The PDK used here is ASAP7 with modified .lib files: the timing, capacitance and power values were changed, while the .lef, .gds and wire RC files are unchanged. All results below are for the modified .lib, and differ from what the original PDK gives.

File: config.mk
export PLATFORM = asap7
export DESIGN_NAME = ved_mult_seq
export DESIGN_NICKNAME = d
export VERILOG_FILES = /design/src/rtl/ved_mult_seq.sv
export SDC_FILE = /design/constraint.sdc
export NUM_CORES = 2
export LEC_CHECK = 0
export BC_NLDM_LIB_FILES = /design/modified/asap7sc7p5t_AO_RVT_FF_nldm_211120.lib /design/modified/asap7sc7p5t_INVBUF_RVT_FF_nldm_220122.lib /design/modified/asap7sc7p5t_OA_RVT_FF_nldm_211120.lib /design/modified/asap7sc7p5t_SIMPLE_RVT_FF_nldm_211120.lib /design/modified/asap7sc7p5t_SEQ_RVT_FF_nldm_220123.lib
export BUFFER_PORTS_ARGS = -buffer_cell BUFx2_ASAP7_75t_R
export CORE_MARGIN = 1
export CORE_UTILIZATION = 56
export CORNER = BC
export CTS_CLUSTER_SIZE = 40
export DETAILED_ROUTE_END_ITERATION = 12
export PLACE_DENSITY_LB_ADDON = 0.05
export SKIP_LAST_GASP = 1
export SLEW_MARGIN = 20
export SYNTH_ARGS = -nofsm -noshare
export SYNTH_HDL_FRONTEND = slang
export SYNTH_SLANG_ARGS = --single-unit
File: constraint.sdc
# times in ps, capacitances in fF
create_clock -name clk -period 30500 [get_ports clk]
set_input_delay 4575 -clock clk [delete_from_list [all_inputs] [get_ports clk]]
set_output_delay 4575 -clock clk [all_outputs]
set_load 1 [all_outputs]
File: src/rtl/ved_mult_seq.sv
// Sequential Urdhva-Tiryagbhyam multiplier: four half-width partial products on one
// shared HxH Vedic core, accumulated over four cycles, with signed mode and valid/ready.

module ved_mult_core #(
  parameter int H = 32
) (
  input  logic [H-1:0]   x,
  input  logic [H-1:0]   y,
  output logic [2*H-1:0] p
);
  // Column sums never exceed H and carries never exceed H, so col stays below 2H+1.
  localparam int CW = $clog2(H) + 2;

  logic [CW-1:0] col;
  logic [CW-1:0] carry;

  // Vertically-and-crosswise: column k sums every x[i]&y[j] with i+j==k, then ripples carry up.
  always_comb begin
    // NOTE: every variable written here gets a default first so no latch can be inferred.
    p     = '0;
    col   = '0;
    carry = '0;
    for (int k = 0; k < 2*H-1; k++) begin
      col = carry;
      for (int i = 0; i < H; i++) begin
        if ((k - i >= 0) && (k - i < H)) col = col + CW'(x[i] & y[k-i]);
      end
      p[k]  = col[0];
      carry = col >> 1;
    end
    p[2*H-1] = carry[0];
  end
endmodule

module ved_mult_seq #(
  parameter int WIDTH  = 64,
  parameter int SIGNED = 1
) (
  input  logic                 clk,
  input  logic                 rst_n,
  input  logic                 in_valid,
  output logic                 in_ready,
  input  logic [WIDTH-1:0]     a,
  input  logic [WIDTH-1:0]     b,
  input  logic                 signed_mode,
  output logic                 out_valid,
  input  logic                 out_ready,
  output logic [2*WIDTH-1:0]   result,
  output logic                 busy
);
  localparam int H  = WIDTH / 2;
  localparam int W2 = 2 * WIDTH;
  localparam logic SGN_EN = (SIGNED != 0);

  typedef enum logic [2:0] {IDLE, PP0, PP1, PP2, PP3, DONE} state_t;

  state_t            state;
  logic [WIDTH-1:0]  ma;
  logic [WIDTH-1:0]  mb;
  logic              neg;
  logic [W2-1:0]     acc;

  logic              sm;
  logic              accept;
  logic [WIDTH-1:0]  a_mag;
  logic [WIDTH-1:0]  b_mag;
  logic [H-1:0]      core_x;
  logic [H-1:0]      core_y;
  logic [WIDTH-1:0]  pp;
  logic [W2-1:0]     pp_ext;
  logic [W2-1:0]     sum_final;

  assign sm       = signed_mode & SGN_EN;
  // in_ready is forced low while reset is held, even though state already reads IDLE.
  assign in_ready = rst_n & ((state == IDLE) | ((state == DONE) & out_ready));
  assign accept   = in_valid & in_ready;
  assign busy     = (state != IDLE);

  // Negating -2^(W-1) wraps back to itself, which read as unsigned is the correct magnitude.
  assign a_mag = (sm & a[WIDTH-1]) ? -a : a;
  assign b_mag = (sm & b[WIDTH-1]) ? -b : b;

  always_comb begin
    core_x = ma[H-1:0];
    core_y = mb[H-1:0];
    case (state)
      PP1:     begin core_x = ma[WIDTH-1:H]; core_y = mb[H-1:0];     end
      PP2:     begin core_x = ma[H-1:0];     core_y = mb[WIDTH-1:H]; end
      PP3:     begin core_x = ma[WIDTH-1:H]; core_y = mb[WIDTH-1:H]; end
      default: begin core_x = ma[H-1:0];     core_y = mb[H-1:0];     end
    endcase
  end

  ved_mult_core #(.H(H)) u_core (
    .x (core_x),
    .y (core_y),
    .p (pp)
  );

  assign pp_ext    = W2'(pp);
  assign sum_final = acc + (pp_ext << WIDTH);

  always_ff @(posedge clk or negedge rst_n) begin
    // NOTE: every state register is cleared by reset so an aborted product leaves no trace.
    if (!rst_n) begin
      state     <= IDLE;
      ma        <= '0;
      mb        <= '0;
      neg       <= 1'b0;
      acc       <= '0;
      result    <= '0;
      out_valid <= 1'b0;
    end else if (accept) begin
      // NOTE: non-blocking assignments so every register samples pre-edge values.
      ma        <= a_mag;
      mb        <= b_mag;
      neg       <= sm & (a[WIDTH-1] ^ b[WIDTH-1]);
      acc       <= '0;
      out_valid <= 1'b0;
      state     <= PP0;
    end else begin
      case (state)
        PP0: begin
          acc   <= acc + pp_ext;
          state <= PP1;
        end
        PP1: begin
          acc   <= acc + (pp_ext << H);
          state <= PP2;
        end
        PP2: begin
          acc   <= acc + (pp_ext << H);
          state <= PP3;
        end
        PP3: begin
          result    <= neg ? -sum_final : sum_final;
          out_valid <= 1'b1;
          state     <= DONE;
        end
        DONE: begin
          if (out_ready) begin
            out_valid <= 1'b0;
            state     <= IDLE;
          end
        end
        default: state <= IDLE;
      endcase
    end
  end
endmodule

File: asap7_excerpts/config.mk
# Some lines of asap7/config.mk
# The design's config.mk overrides what is set with ?=.
export DONT_USE_CELLS          = *x1p*_ASAP7* *xp*_ASAP7*
export DONT_USE_CELLS          += SDF* ICG*
export PLACE_DENSITY ?= 0.60
export MIN_ROUTING_LAYER       ?= M2
export MIN_CLK_ROUTING_LAYER   ?= M4
export MAX_ROUTING_LAYER       ?= M7
File: asap7_excerpts/tech.lef
# Some lines of asap7/lef/asap7_tech_1x_201209.lef
LAYER M2
  TYPE ROUTING ;
  DIRECTION HORIZONTAL ;
  WIDTH 0.018 ;
  PITCH 0.045 0.036 ;
END M2
LAYER M3
  TYPE ROUTING ;
  DIRECTION VERTICAL ;
  PITCH 0.036 ;
  WIDTH 0.018 ;
END M3
LAYER M4
  TYPE ROUTING ;
  DIRECTION HORIZONTAL ;
  PITCH 0.048 ;
  WIDTH 0.024 ;
END M4
LAYER M5
  TYPE ROUTING ;
  DIRECTION VERTICAL ;
  PITCH 0.048 ;
  WIDTH 0.024 ;
END M5
LAYER M6
  TYPE ROUTING ;
  DIRECTION HORIZONTAL ;
  PITCH 0.064 ;
  WIDTH 0.032 ;
END M6
LAYER M7
  TYPE ROUTING ;
  DIRECTION VERTICAL ;
  PITCH 0.064 ;
  WIDTH 0.032 ;
  TYPE ROUTING ;
  DIRECTION VERTICAL ;
END M7
# Some lines of asap7/lef/asap7sc7p5t_28_R_1x_220121a.lef
SITE asap7sc7p5t
  CLASS CORE ;
  SIZE 0.054 BY 0.270 ;
END asap7sc7p5t
File: asap7_excerpts/setRC.tcl
# Some lines of asap7/setRC.tcl
# kohm/um and fF/um, for estimates until the routed wires are extracted.
set_layer_rc -layer M2 -resistance 4.62311E-02 -capacitance 1.84542E-01
set_layer_rc -layer M3 -resistance 3.63251E-02 -capacitance 1.53955E-01
set_layer_rc -layer M4 -resistance 2.03083E-02 -capacitance 1.89434E-01
set_layer_rc -layer M5 -resistance 1.93005E-02 -capacitance 1.71593E-01
set_layer_rc -layer M6 -resistance 1.18619E-02 -capacitance 1.76146E-01
set_layer_rc -layer M7 -resistance 1.25311E-02 -capacitance 1.47030E-01
set_wire_rc -signal -resistance 3.23151E-02 -capacitance 1.73323E-01
set_wire_rc -clock -resistance 5.13971E-02 -capacitance 1.44549E-01
File: asap7_excerpts/modified/cells.lib
/* modified .lib: these are not the original PDK's values */
/* Excerpt of the modified library that the flow read. Cells: for some kinds of gate, the type with
   the most total area after synthesis. It also covers part of the worst setup path after synthesis.
   Delay tables are given for some arcs of that path, cut to the rows and columns near its slews and
   loads. The other tables are samples, cut to their first index points. Units and nominal
   conditions, the same in each file, are given once. Other cells, attributes and tables are
   omitted. */
/* /design/modified/asap7sc7p5t_AO_RVT_FF_nldm_211120.lib (modified) */
library (asap7sc7p5t_AO_RVT_FF_nldm_211120) {
  delay_model : table_lookup;
  capacitive_load_unit (1,ff);
  leakage_power_unit : "1pW";
  time_unit : "1ps";
  voltage_unit : "1V";
  input_threshold_pct_fall : 50;
  input_threshold_pct_rise : 50;
  nom_voltage : 0.77;
  output_threshold_pct_fall : 50;
  output_threshold_pct_rise : 50;
  slew_lower_threshold_pct_fall : 10;
  slew_lower_threshold_pct_rise : 10;
  slew_upper_threshold_pct_fall : 90;
  slew_upper_threshold_pct_rise : 90;
  lu_table_template (delay_template_7x7_x1) {
    variable_1 : input_net_transition;
    variable_2 : total_output_net_capacitance;
  }
  cell (AO21x1_ASAP7_75t_R) {
    area : 0.08748;
    leakage_power () {
      value : 54.9501;
    }
    pin (Y) {
      direction : output;
      function : "(A1 * A2) + (B)";
      timing () {
        related_pin : "A2";
        timing_sense : positive_unate;
        timing_type : combinational;
        cell_fall (delay_template_7x7_x1) {
          index_1 ("10, 20, 40, 80");
          index_2 ("0.72, 1.44, 2.88, 5.76, 11.52");
          values ( \
            "19.3632, 22.1742, 27.0651, 36.0452, 53.452", \
            "22.7382, 25.5885, 30.5211, 39.504, 56.9378", \
            "27.5214, 30.4535, 35.4359, 44.6152, 62.1401", \
            "34.459, 37.5274, 42.6794, 51.889, 69.4909" \
          );
        }
      }
    }
    pin (A1) {
      direction : input;
      capacitance : 0.849411;
    }
    pin (A2) {
      direction : input;
      capacitance : 0.868817;
    }
    pin (B) {
      direction : input;
      capacitance : 0.869214;
    }
  }
}
/* /design/modified/asap7sc7p5t_INVBUF_RVT_FF_nldm_220122.lib (modified) */
library (asap7sc7p5t_INVBUF_RVT_FF_nldm_211120) {
  lu_table_template (delay_template_7x7_x1) {
    variable_1 : input_net_transition;
    variable_2 : total_output_net_capacitance;
  }
  cell (BUFx2_ASAP7_75t_R) {
    area : 0.0729;
    leakage_power () {
      value : 110.463;
    }
    pin (Y) {
      direction : output;
      function : "A";
      timing () {
        related_pin : "A";
        timing_sense : positive_unate;
        timing_type : combinational;
        cell_fall (delay_template_7x7_x1) {
          index_1 ("5, 10, 20, 40");
          index_2 ("2.88, 5.76, 11.52, 23.04, 46.08");
          values ( \
            "15.9176, 19.8094, 26.8903, 40.6181, 67.9379", \
            "17.59, 21.4519, 28.5306, 42.2737, 69.5843", \
            "20.787, 24.6517, 31.6873, 45.4228, 72.7515", \
            "25.7686, 29.765, 36.8931, 50.6462, 77.9524" \
          );
        }
      }
    }
    pin (A) {
      direction : input;
      capacitance : 0.715532;
    }
  }
  cell (INVx1_ASAP7_75t_R) {
    area : 0.04374;
    leakage_power () {
      value : 19.8959;
    }
    pin (Y) {
      direction : output;
      function : "!A";
      timing () {
        related_pin : "A";
        timing_sense : negative_unate;
        timing_type : combinational;
        cell_rise (delay_template_7x7_x1) {
          index_1 ("5, 10");
          index_2 ("0.72, 1.44");
          values ( \
            "6.38359, 8.81087", \
            "8.20021, 10.8778" \
          );
        }
      }
    }
    pin (A) {
      direction : input;
      capacitance : 0.670042;
    }
  }
}
/* /design/modified/asap7sc7p5t_OA_RVT_FF_nldm_211120.lib (modified) */
library (asap7sc7p5t_OA_RVT_FF_nldm_211120) {
  lu_table_template (delay_template_7x7_x1) {
    variable_1 : input_net_transition;
    variable_2 : total_output_net_capacitance;
  }
  cell (OA21x2_ASAP7_75t_R) {
    area : 0.10206;
    leakage_power () {
      value : 86.4269;
    }
    pin (Y) {
      direction : output;
      function : "(A1 * B) + (A2 * B)";
      timing () {
        related_pin : "A2";
        timing_sense : positive_unate;
        timing_type : combinational;
        cell_fall (delay_template_7x7_x1) {
          index_1 ("10, 20");
          index_2 ("1.44, 2.88");
          values ( \
            "19.2023, 21.758", \
            "22.3522, 24.9203" \
          );
        }
      }
    }
    pin (A1) {
      direction : input;
      capacitance : 0.729661;
    }
    pin (A2) {
      direction : input;
      capacitance : 0.765218;
    }
    pin (B) {
      direction : input;
      capacitance : 0.750859;
    }
  }
}
/* /design/modified/asap7sc7p5t_SIMPLE_RVT_FF_nldm_211120.lib (modified) */
library (asap7sc7p5t_SIMPLE_RVT_FF_nldm_250407) {
  lu_table_template (delay_template_7x7) {
    variable_1 : input_net_transition;
    variable_2 : total_output_net_capacitance;
  }
  power_lut_template (power_template_7x7) {
    variable_1 : input_transition_time;
    variable_2 : total_output_net_capacitance;
  }
  cell (AND2x2_ASAP7_75t_R) {
    area : 0.08748;
    cell_leakage_power : 74.0255;
    leakage_power () {
      value : 74.0255;
    }
    pin (Y) {
      direction : output;
      function : "(A * B)";
    }
    pin (A) {
      direction : input;
      capacitance : 0.667322;
    }
    pin (B) {
      direction : input;
      capacitance : 0.680873;
    }
  }
  cell (AND3x1_ASAP7_75t_R) {
    area : 0.08748;
    pin (Y) {
      direction : output;
      function : "(A * B * C)";
      timing () {
        related_pin : "B";
        timing_sense : positive_unate;
        timing_type : combinational;
        cell_fall (delay_template_7x7) {
          index_1 ("5, 10, 20");
          index_2 ("0.72, 1.44");
          values ( \
            "11.9299, 14.0456", \
            "13.7442, 15.8648", \
            "16.6805, 18.8539" \
          );
        }
      }
    }
    pin (A) {
      direction : input;
      capacitance : 0.77092;
    }
    pin (B) {
      direction : input;
      capacitance : 0.722687;
    }
    pin (C) {
      direction : input;
      capacitance : 0.761592;
    }
  }
  cell (FAx1_ASAP7_75t_R) {
    area : 0.20412;
    cell_leakage_power : 109.073;
    leakage_power () {
      value : 109.073;
    }
    pin (CON) {
      direction : output;
      function : "(!A * !B) + (!A * !CI) + (!B * !CI)";
      timing () {
        related_pin : "A";
        timing_sense : negative_unate;
        timing_type : combinational;
        cell_rise (delay_template_7x7) {
          index_1 ("5, 10");
          index_2 ("0.72, 1.44, 2.88");
          values ( \
            "20.5073, 26.026, 36.9419", \
            "22.4846, 28.0218, 38.9702" \
          );
        }
      }
      internal_power () {
        related_pin : "CI";
        rise_power (power_template_7x7) {
          index_1 ("5, 10, 20");
          index_2 ("0.72, 1.44, 2.88");
          values ( \
            "0.327002, 0.329254, 0.330913", \
            "0.322189, 0.325721, 0.328771", \
            "0.314618, 0.319768, 0.324765" \
          );
        }
      }
    }
    pin (SN) {
      direction : output;
      function : "(A * B * !CI) + (A * !B * CI) + (!A * B * CI) + (!A * !B * !CI)";
    }
    pin (A) {
      direction : input;
      capacitance : 2.65626;
    }
    pin (B) {
      direction : input;
      capacitance : 2.91457;
    }
    pin (CI) {
      direction : input;
      capacitance : 2.14668;
    }
  }
  cell (NAND2x1_ASAP7_75t_R) {
    area : 0.08748;
    cell_leakage_power : 79.5949;
    leakage_power () {
      value : 79.5949;
    }
    pin (Y) {
      direction : output;
      function : "(!A) + (!B)";
      timing () {
        related_pin : "A";
        timing_sense : negative_unate;
        timing_type : combinational;
        cell_fall (delay_template_7x7) {
          index_1 ("40, 80, 160");
          index_2 ("1.44, 2.88, 5.76");
          values ( \
            "15.72, 21.3656, 30.9223", \
            "18.3075, 25.7861, 37.5708", \
            "19.7224, 29.9385, 45.7086" \
          );
        }
      }
    }
    pin (A) {
      direction : input;
      capacitance : 1.39188;
    }
    pin (B) {
      direction : input;
      capacitance : 1.39391;
    }
  }
  cell (NOR2x1_ASAP7_75t_R) {
    area : 0.08748;
    cell_leakage_power : 44.4967;
    leakage_power () {
      value : 44.4967;
    }
    pin (Y) {
      direction : output;
      function : "(!A * !B)";
      timing () {
        related_pin : "A";
        timing_sense : negative_unate;
        timing_type : combinational;
        cell_rise (delay_template_7x7) {
          index_1 ("5, 10");
          index_2 ("0.72, 1.44");
          values ( \
            "9.67885, 12.3736", \
            "11.4174, 14.1981" \
          );
        }
      }
    }
    pin (A) {
      direction : input;
      capacitance : 1.1766;
    }
    pin (B) {
      direction : input;
      capacitance : 1.19253;
    }
  }
  cell (OR2x2_ASAP7_75t_R) {
    area : 0.08748;
    pin (Y) {
      direction : output;
      function : "(A) + (B)";
      timing () {
        related_pin : "B";
        timing_sense : positive_unate;
        timing_type : combinational;
        cell_fall (delay_template_7x7) {
          index_1 ("10, 20");
          index_2 ("1.44, 2.88");
          values ( \
            "29.2309, 33.276", \
            "34.2291, 38.2516" \
          );
        }
      }
    }
    pin (A) {
      direction : input;
      capacitance : 0.556895;
    }
    pin (B) {
      direction : input;
      capacitance : 0.554881;
    }
  }
  cell (OR3x1_ASAP7_75t_R) {
    area : 0.08748;
    cell_leakage_power : 69.8944;
    leakage_power () {
      value : 69.8944;
    }
    pin (Y) {
      direction : output;
      function : "(A) + (B) + (C)";
    }
    pin (A) {
      direction : input;
      capacitance : 0.634084;
    }
    pin (B) {
      direction : input;
      capacitance : 0.594791;
    }
    pin (C) {
      direction : input;
      capacitance : 0.62688;
    }
  }
  cell (TIEHIx1_ASAP7_75t_R) {
    area : 0.04374;
    cell_leakage_power : 0.908088;
    leakage_power () {
      value : 0.908088;
    }
    pin (H) {
      direction : output;
      function : "1";
    }
  }
  cell (XNOR2x2_ASAP7_75t_R) {
    area : 0.16038;
    cell_leakage_power : 188.325;
    leakage_power () {
      value : 188.325;
    }
    pin (Y) {
      direction : output;
      function : "(A * B) + (!A * !B)";
      timing () {
        related_pin : "A";
        timing_sense : non_unate;
        timing_type : combinational;
        cell_rise (delay_template_7x7) {
          index_1 ("5, 10");
          index_2 ("1.44, 2.88");
          values ( \
            "22.1868, 24.6129", \
            "23.423, 25.8549" \
          );
        }
      }
      internal_power () {
        related_pin : "B";
        rise_power (power_template_7x7) {
          index_1 ("5, 10");
          index_2 ("1.44, 2.88");
          values ( \
            "0.69188, 0.702799", \
            "0.685271, 0.695536" \
          );
        }
      }
    }
    pin (A) {
      direction : input;
      capacitance : 1.02813;
    }
    pin (B) {
      direction : input;
      capacitance : 0.963623;
    }
  }
}
/* /design/modified/asap7sc7p5t_SEQ_RVT_FF_nldm_220123.lib (modified) */
library (asap7sc7p5t_SEQ_RVT_FF_nldm_220123) {
  lu_table_template (delay_template_7x7) {
    variable_1 : input_net_transition;
    variable_2 : total_output_net_capacitance;
  }
  power_lut_template (passive_power_template_7x1) {
    variable_1 : input_transition_time;
  }
  cell (DFFASRHQNx1_ASAP7_75t_R) {
    area : 0.37908;
    leakage_power () {
      value : 224.992;
    }
    pin (QN) {
      direction : output;
      function : "IQN";
      timing () {
        related_pin : "CLK";
        timing_sense : non_unate;
        timing_type : rising_edge;
        cell_fall (delay_template_7x7) {
          index_1 ("5, 10");
          index_2 ("0.72, 1.44");
          values ( \
            "43.0964, 47.72", \
            "44.9044, 49.5339" \
          );
        }
      }
    }
    pin (CLK) {
      direction : input;
      capacitance : 0.457868;
      internal_power () {
        when : "(!D * !RESETN * !SETN * !QN)";
        rise_power (passive_power_template_7x1) {
          index_1 ("5, 10");
          values ( \
            "0.2007, 0.197796" \
          );
        }
      }
    }
    pin (D) {
      direction : input;
      capacitance : 0.56732;
    }
    pin (RESETN) {
      direction : input;
      capacitance : 0.730647;
    }
    pin (SETN) {
      direction : input;
      capacitance : 1.05966;
    }
    ff (IQN,IQNN) {
      clear : "!SETN";
      clocked_on : "CLK";
      next_state : "!D";
      preset : "!RESETN";
    }
  }
}
Results with the modified .lib:
# The excerpt's cells in the synthesized netlist
# synth_cells_by_type
lib_cell	n	area_um2
FAx1	856	174.727
DFFASRHQNx1	389	147.462
XNOR2x2	655	105.049
AND2x2	1073	93.866
INVx1	1474	64.473
NAND2x1	531	46.452
OA21x2	368	37.558
BUFx2	513	37.398
AO21x1	365	31.930
AND3x1	246	21.520
OR3x1	237	20.733
NOR2x1	228	19.945
OR2x2	223	19.508
TIEHIx1	1	0.044
types not in the excerpt (28)	1260	173.021
all cells	8419	993.685

# Slew, load and delay along the worst setup path after synthesis
# Ideal clock, no wire load.
# synth_path_start
path_type	reg2reg
launch_clock_arrival_ps	0.0
# synth_path_arcs
lib_cell	arc	edges	input_transition_ps	fanout	load_cap_fF	cell_delay_ps	t_out_ps
DFFASRHQNx1	CLK -> QN	rise -> fall	0.0	1	0.72	41.3	41.3
BUFx2	A -> Y	fall -> fall	16.9	10	9.00	27.6	68.9
NAND2x1	B -> Y	fall -> rise	25.7	6	5.18	34.9	103.8
OR2x2	B -> Y	rise -> rise	54.1	1	0.72	36.7	140.5
BUFx2	A -> Y	rise -> rise	12.1	9	7.87	24.7	165.2
AO21x1	A2 -> Y	rise -> rise	26.7	7	6.02	41.2	206.4
NAND2x1	A -> Y	rise -> fall	50.0	2	2.06	19.0	225.4
BUFx2	A -> Y	fall -> fall	24.3	10	12.85	34.4	259.8
BUFx2	A -> Y	fall -> fall	35.3	10	7.85	31.1	290.9
OA211x2	C -> Y	fall -> fall	23.4	1	0.55	32.9	323.9
OR2x2	B -> Y	fall -> fall	10.1	1	0.87	27.7	351.5
AO21x1	A2 -> Y	fall -> fall	11.2	1	0.67	19.5	371.1
[... 703 more ...]	n/a	n/a	n/a	n/a	n/a	n/a	n/a
AO21x1	A2 -> Y	fall -> fall	25.6	2	1.50	27.1	20690.0
OR3x1	C -> Y	fall -> fall	14.5	1	0.77	35.6	20725.6
OA21x2	A2 -> Y	fall -> fall	14.5	3	2.04	21.7	20747.3
OR5x1	E -> Y	fall -> fall	10.4	1	0.72	53.4	20800.7
BUFx2	A -> Y	fall -> fall	18.8	9	7.16	26.0	20826.7
OR5x1	C -> Y	fall -> fall	21.2	4	2.68	66.5	20893.1
OR2x2	A -> Y	fall -> fall	36.7	3	2.02	39.5	20932.6
OR5x1	E -> Y	fall -> fall	16.7	2	1.74	61.9	20994.6
AO21x1	A2 -> Y	fall -> fall	27.9	4	3.53	34.5	21029.1
OR4x1	D -> Y	fall -> fall	27.1	4	3.94	64.6	21093.7
OR3x1	B -> Y	fall -> fall	42.9	1	0.71	43.5	21137.2
AND3x1	B -> Y	fall -> fall	15.8	1	0.56	15.0	21152.2
# synth_path_end
arrival_ps	21152.2
required_ps	30493.8
setup_slack_ps	9341.6

Results with the modified .lib:
==> impl_results.md <==
- Status: complete, no violations
- Synth top area cells: FAx1 18%, DFFASRHQNx1 15%, XNOR2x2 11%
- Setup TNS: 0 ps
- Kind of critical path: register to register
- Max Freq: 44.43 MHz
- Clock tree buffer depth: 3
- Largest net degree at the start of global routing: 139
- Die ar.: 0.001947 sq mm
- Distinct cells, synth: 42
- Mapped Area: 993.7 sq um
- Die height: 44.12 microns
- Final instance area: 0.001026 sq mm
- Top-count cell post-synth: INVx1
- DR WL/cell: 2.822 microns
- Worst hold path class: register to register
- CTS tree: done
- Vias/cell: 7.887
- Clock latency on the worst-skew pair: 91 ps
- Clock Sinks: 389
- Top cell type's share of synthesized area: 17.58%
- Slew Limit Fails: 0
- Share of cells above drive strength 1: 39.77%
- CP required: 30573 ps
- CTS Hold Buffers Added: 0
- GR Overflow Total: 0
- Synth top cells by count: 1474 x INVx1, 1073 x AND2x2, 856 x FAx1, 655 x XNOR2x2, 531 x NAND2x1
- # diodes: 0
- Relative slew slack: 22.58%
- Maximum fanout along the worst path: 27
- CP Capture Type: register
- RSZ-0062 raised after global routing: false
- CTS root buffer: BUFx8
- Placed Instance Area: 0.001016 sq mm
- I/O pin cnt: 264
- M4 WL: 3358 microns
- Post-route clock period utilization: 73.79%
- Clock skew: 17.69 ps
- Pre-CTS WS: 8056 ps
- Crit-path most repeated cell: FAx1
- Post-Route WL: 25710 microns
- Final hold vios: 0
- Wire length on M3: 13110 microns
- Critical path's largest stage delay: 127 ps
- Starting Density: 56.44%
- Detail Placement HPWL: 18700 microns
- Startpoint Class: register
- Die X: 44.12 microns
- Mean Syn Cell Area: 0.1180 sq um
- Cells after Synth: 8419
- Final setup vio count: 0
- Postcts setup bufs: 0
- Post-CTS Resized: 0
- Filler cell count: 10072
- Number of antenna-violating nets in the routed design: 0
- Sequential element share of the synthesized area: 14.84%
- Vias in the first global route: 65281
- Post-synthesis register bit count: 389
- Crit path time final: 22506 ps
- GPL Wtd Cong: 0.6222
- First-pass GRT wire length: 38210 microns
- Arrival @ worst endpoint: 22580 ps
- Total number of vias: 71860
- Main synth FF type: DFFASRHQNx1
- Ys Warns: 1
- FP Rows: 155
- Synth async-reset ratio: 100.0%
- Final hold slack: 47.39 ps
- First-iteration detailed-routing DRC count: 1630
- CTS H-tree lvls: 1
- DR DRC count: 0
- TritonRoute pass-1 iters: 5
- Multi-input logic area: 744.5 sq um
- Synth-to-Final Area Change: 3.221%
- Num CTS Buffers: 21
- Core Area: 0.001760 sq mm
- Final worst slack: 7994 ps
- Register area: 147.5 sq um
- Max-cap viol count: 0
- Global-route usage over all layers: 15.64%
- Slew @ Worst Pin: 247.7 ps
- Wire length on M2: 8515 microns
- IO buf count: 263
- Reg clk slew, reported paths: 16 ps
- Layout net count: 9697
- Crit-path slowest cell: FAx1
- Cell taking the most area after synthesis: FAx1
[final timing paths]
kind | from | end | slack (ps) | cells after the start
max in group asynchronous | rst_n | ma[13]$_DFFE_PN0P_ | 25810 | 4
worst max register to register | state[1]$_DFFE_PN0P_ | acc[121]$_DFFE_PN0P_ | 7994 | 576
worst min register to register | ma[63]$_DFFE_PN0P_ | ma[63]$_DFFE_PN0P_ | 47 | 1
min in group asynchronous | rst_n | result[98]$_DFFE_PN0P_ | 4485 | 1
worst min-delay path | ma[63]$_DFFE_PN0P_ | ma[63]$_DFFE_PN0P_ | 47 | 1
worst max-delay path | state[1]$_DFFE_PN0P_ | acc[121]$_DFFE_PN0P_ | 7994 | 576
[kinds of logic (layout without fill, tap and decap cells)]
| kind of cell | after synthesis | in the layout | share of synthesized area, % |
|---|---|---|---|
| flip-flops | 389 | 389 | 14.84 |
| buffers and inverters | 1990 | 1906 | 10.28 |
| adder cells (fa/ha/maj) | 1098 | 1098 | 20.78 |
| XOR/XNOR | 1026 | 1026 | 16.56 |
| other | 1 | 389 | 0.004402 |
| AO/OA/AOI/OAI | 1200 | 1200 | 13.21 |
| AND/OR/NAND/NOR | 2715 | 2715 | 24.33 |
[worst max-delay path: cells and delay by family, from the launching register on]
family	cells	cell delay [ps]
buf+inv	234	5160
flops	1	83
compound gates	7	209
simple gates	32	1597
xor+xnor	31	1182
fa+ha+maj	272	14183
[layout by cell type (no fill, tap or decap), types with 7 or more instances in the layout]
master,netlist,routed
OA21x2,368,368
AND4x1,56,56
AO32x1,23,23
AND3x1,246,245
OA31x2,7,7
OA211x2,42,42
AO31x2,10,10
FAx1,856,856
AND2x2,1073,1073
NAND2x1,531,527
NAND3x1,10,10
AO211x2,9,9
BUFx3,2,119
AO221x1,46,46
OA22x2,13,13
XOR2x2,371,371
DFFASRHQNx1,389,389
OAI22x1,44,44
XNOR2x2,655,655
AO22x1,33,33
INVx1,1474,1475
OR5x1,27,27
AO21x1,365,364
OR2x2,223,222
OR4x1,51,51
BUFx6f,0,8
AND5x1,16,16
NOR2x1,228,227
OR3x2,10,10
BUFx16f,0,19
TIEHIx1,1,389
OR3x1,237,236
BUFx2,513,265
AOI21x1,112,112
MAJx2,242,242
OAI21x1,112,112
[flip-flops by register name (all words and copies together), names as in the netlist]
signal / flops
result: 128
out_valid: 1
mb: 64
state: 3
acc: 128
ma: 64
neg: 1
[metal layers]
metal | up-vias | global-route usage [%] | part of all wire (%)
M5 | 6 | 2.513 | 2.8
M1 | 24386 | - | -
M2 | 41830 | 35.24 | 33
M3 | 5156 | 33.62 | 51
M4 | 482 | 4.648 | 13
M7 | - | 0 | 0
M6 | 0 | 0.08179 | 0.066
[through the flow]
| step | utilization [%] | instances |
|---|---|---|
| final | 58.26 | 9111 |
| after CTS | 58.24 | 9110 |
| after floorplan | - | 8807 |
| after global routing | 58.26 | 9111 |
| after global placement | 57.69 | 9069 |
| after detailed placement | 57.70 | 9072 |
[layout make-up]
type	instances	area share, %
clock buffer	26	0.6908
clock inverter	12	0.2303
inverter	1474	6.286
multi-input combinational	6039	72.58
sequential	389	14.38
tap	388	1.103
tie	389	1.659
timing repair buffer	394	3.072
Power is left out: the tool's default activity adds up to more than one toggle a clock period on the data nets, which glitch-free logic cannot reach.
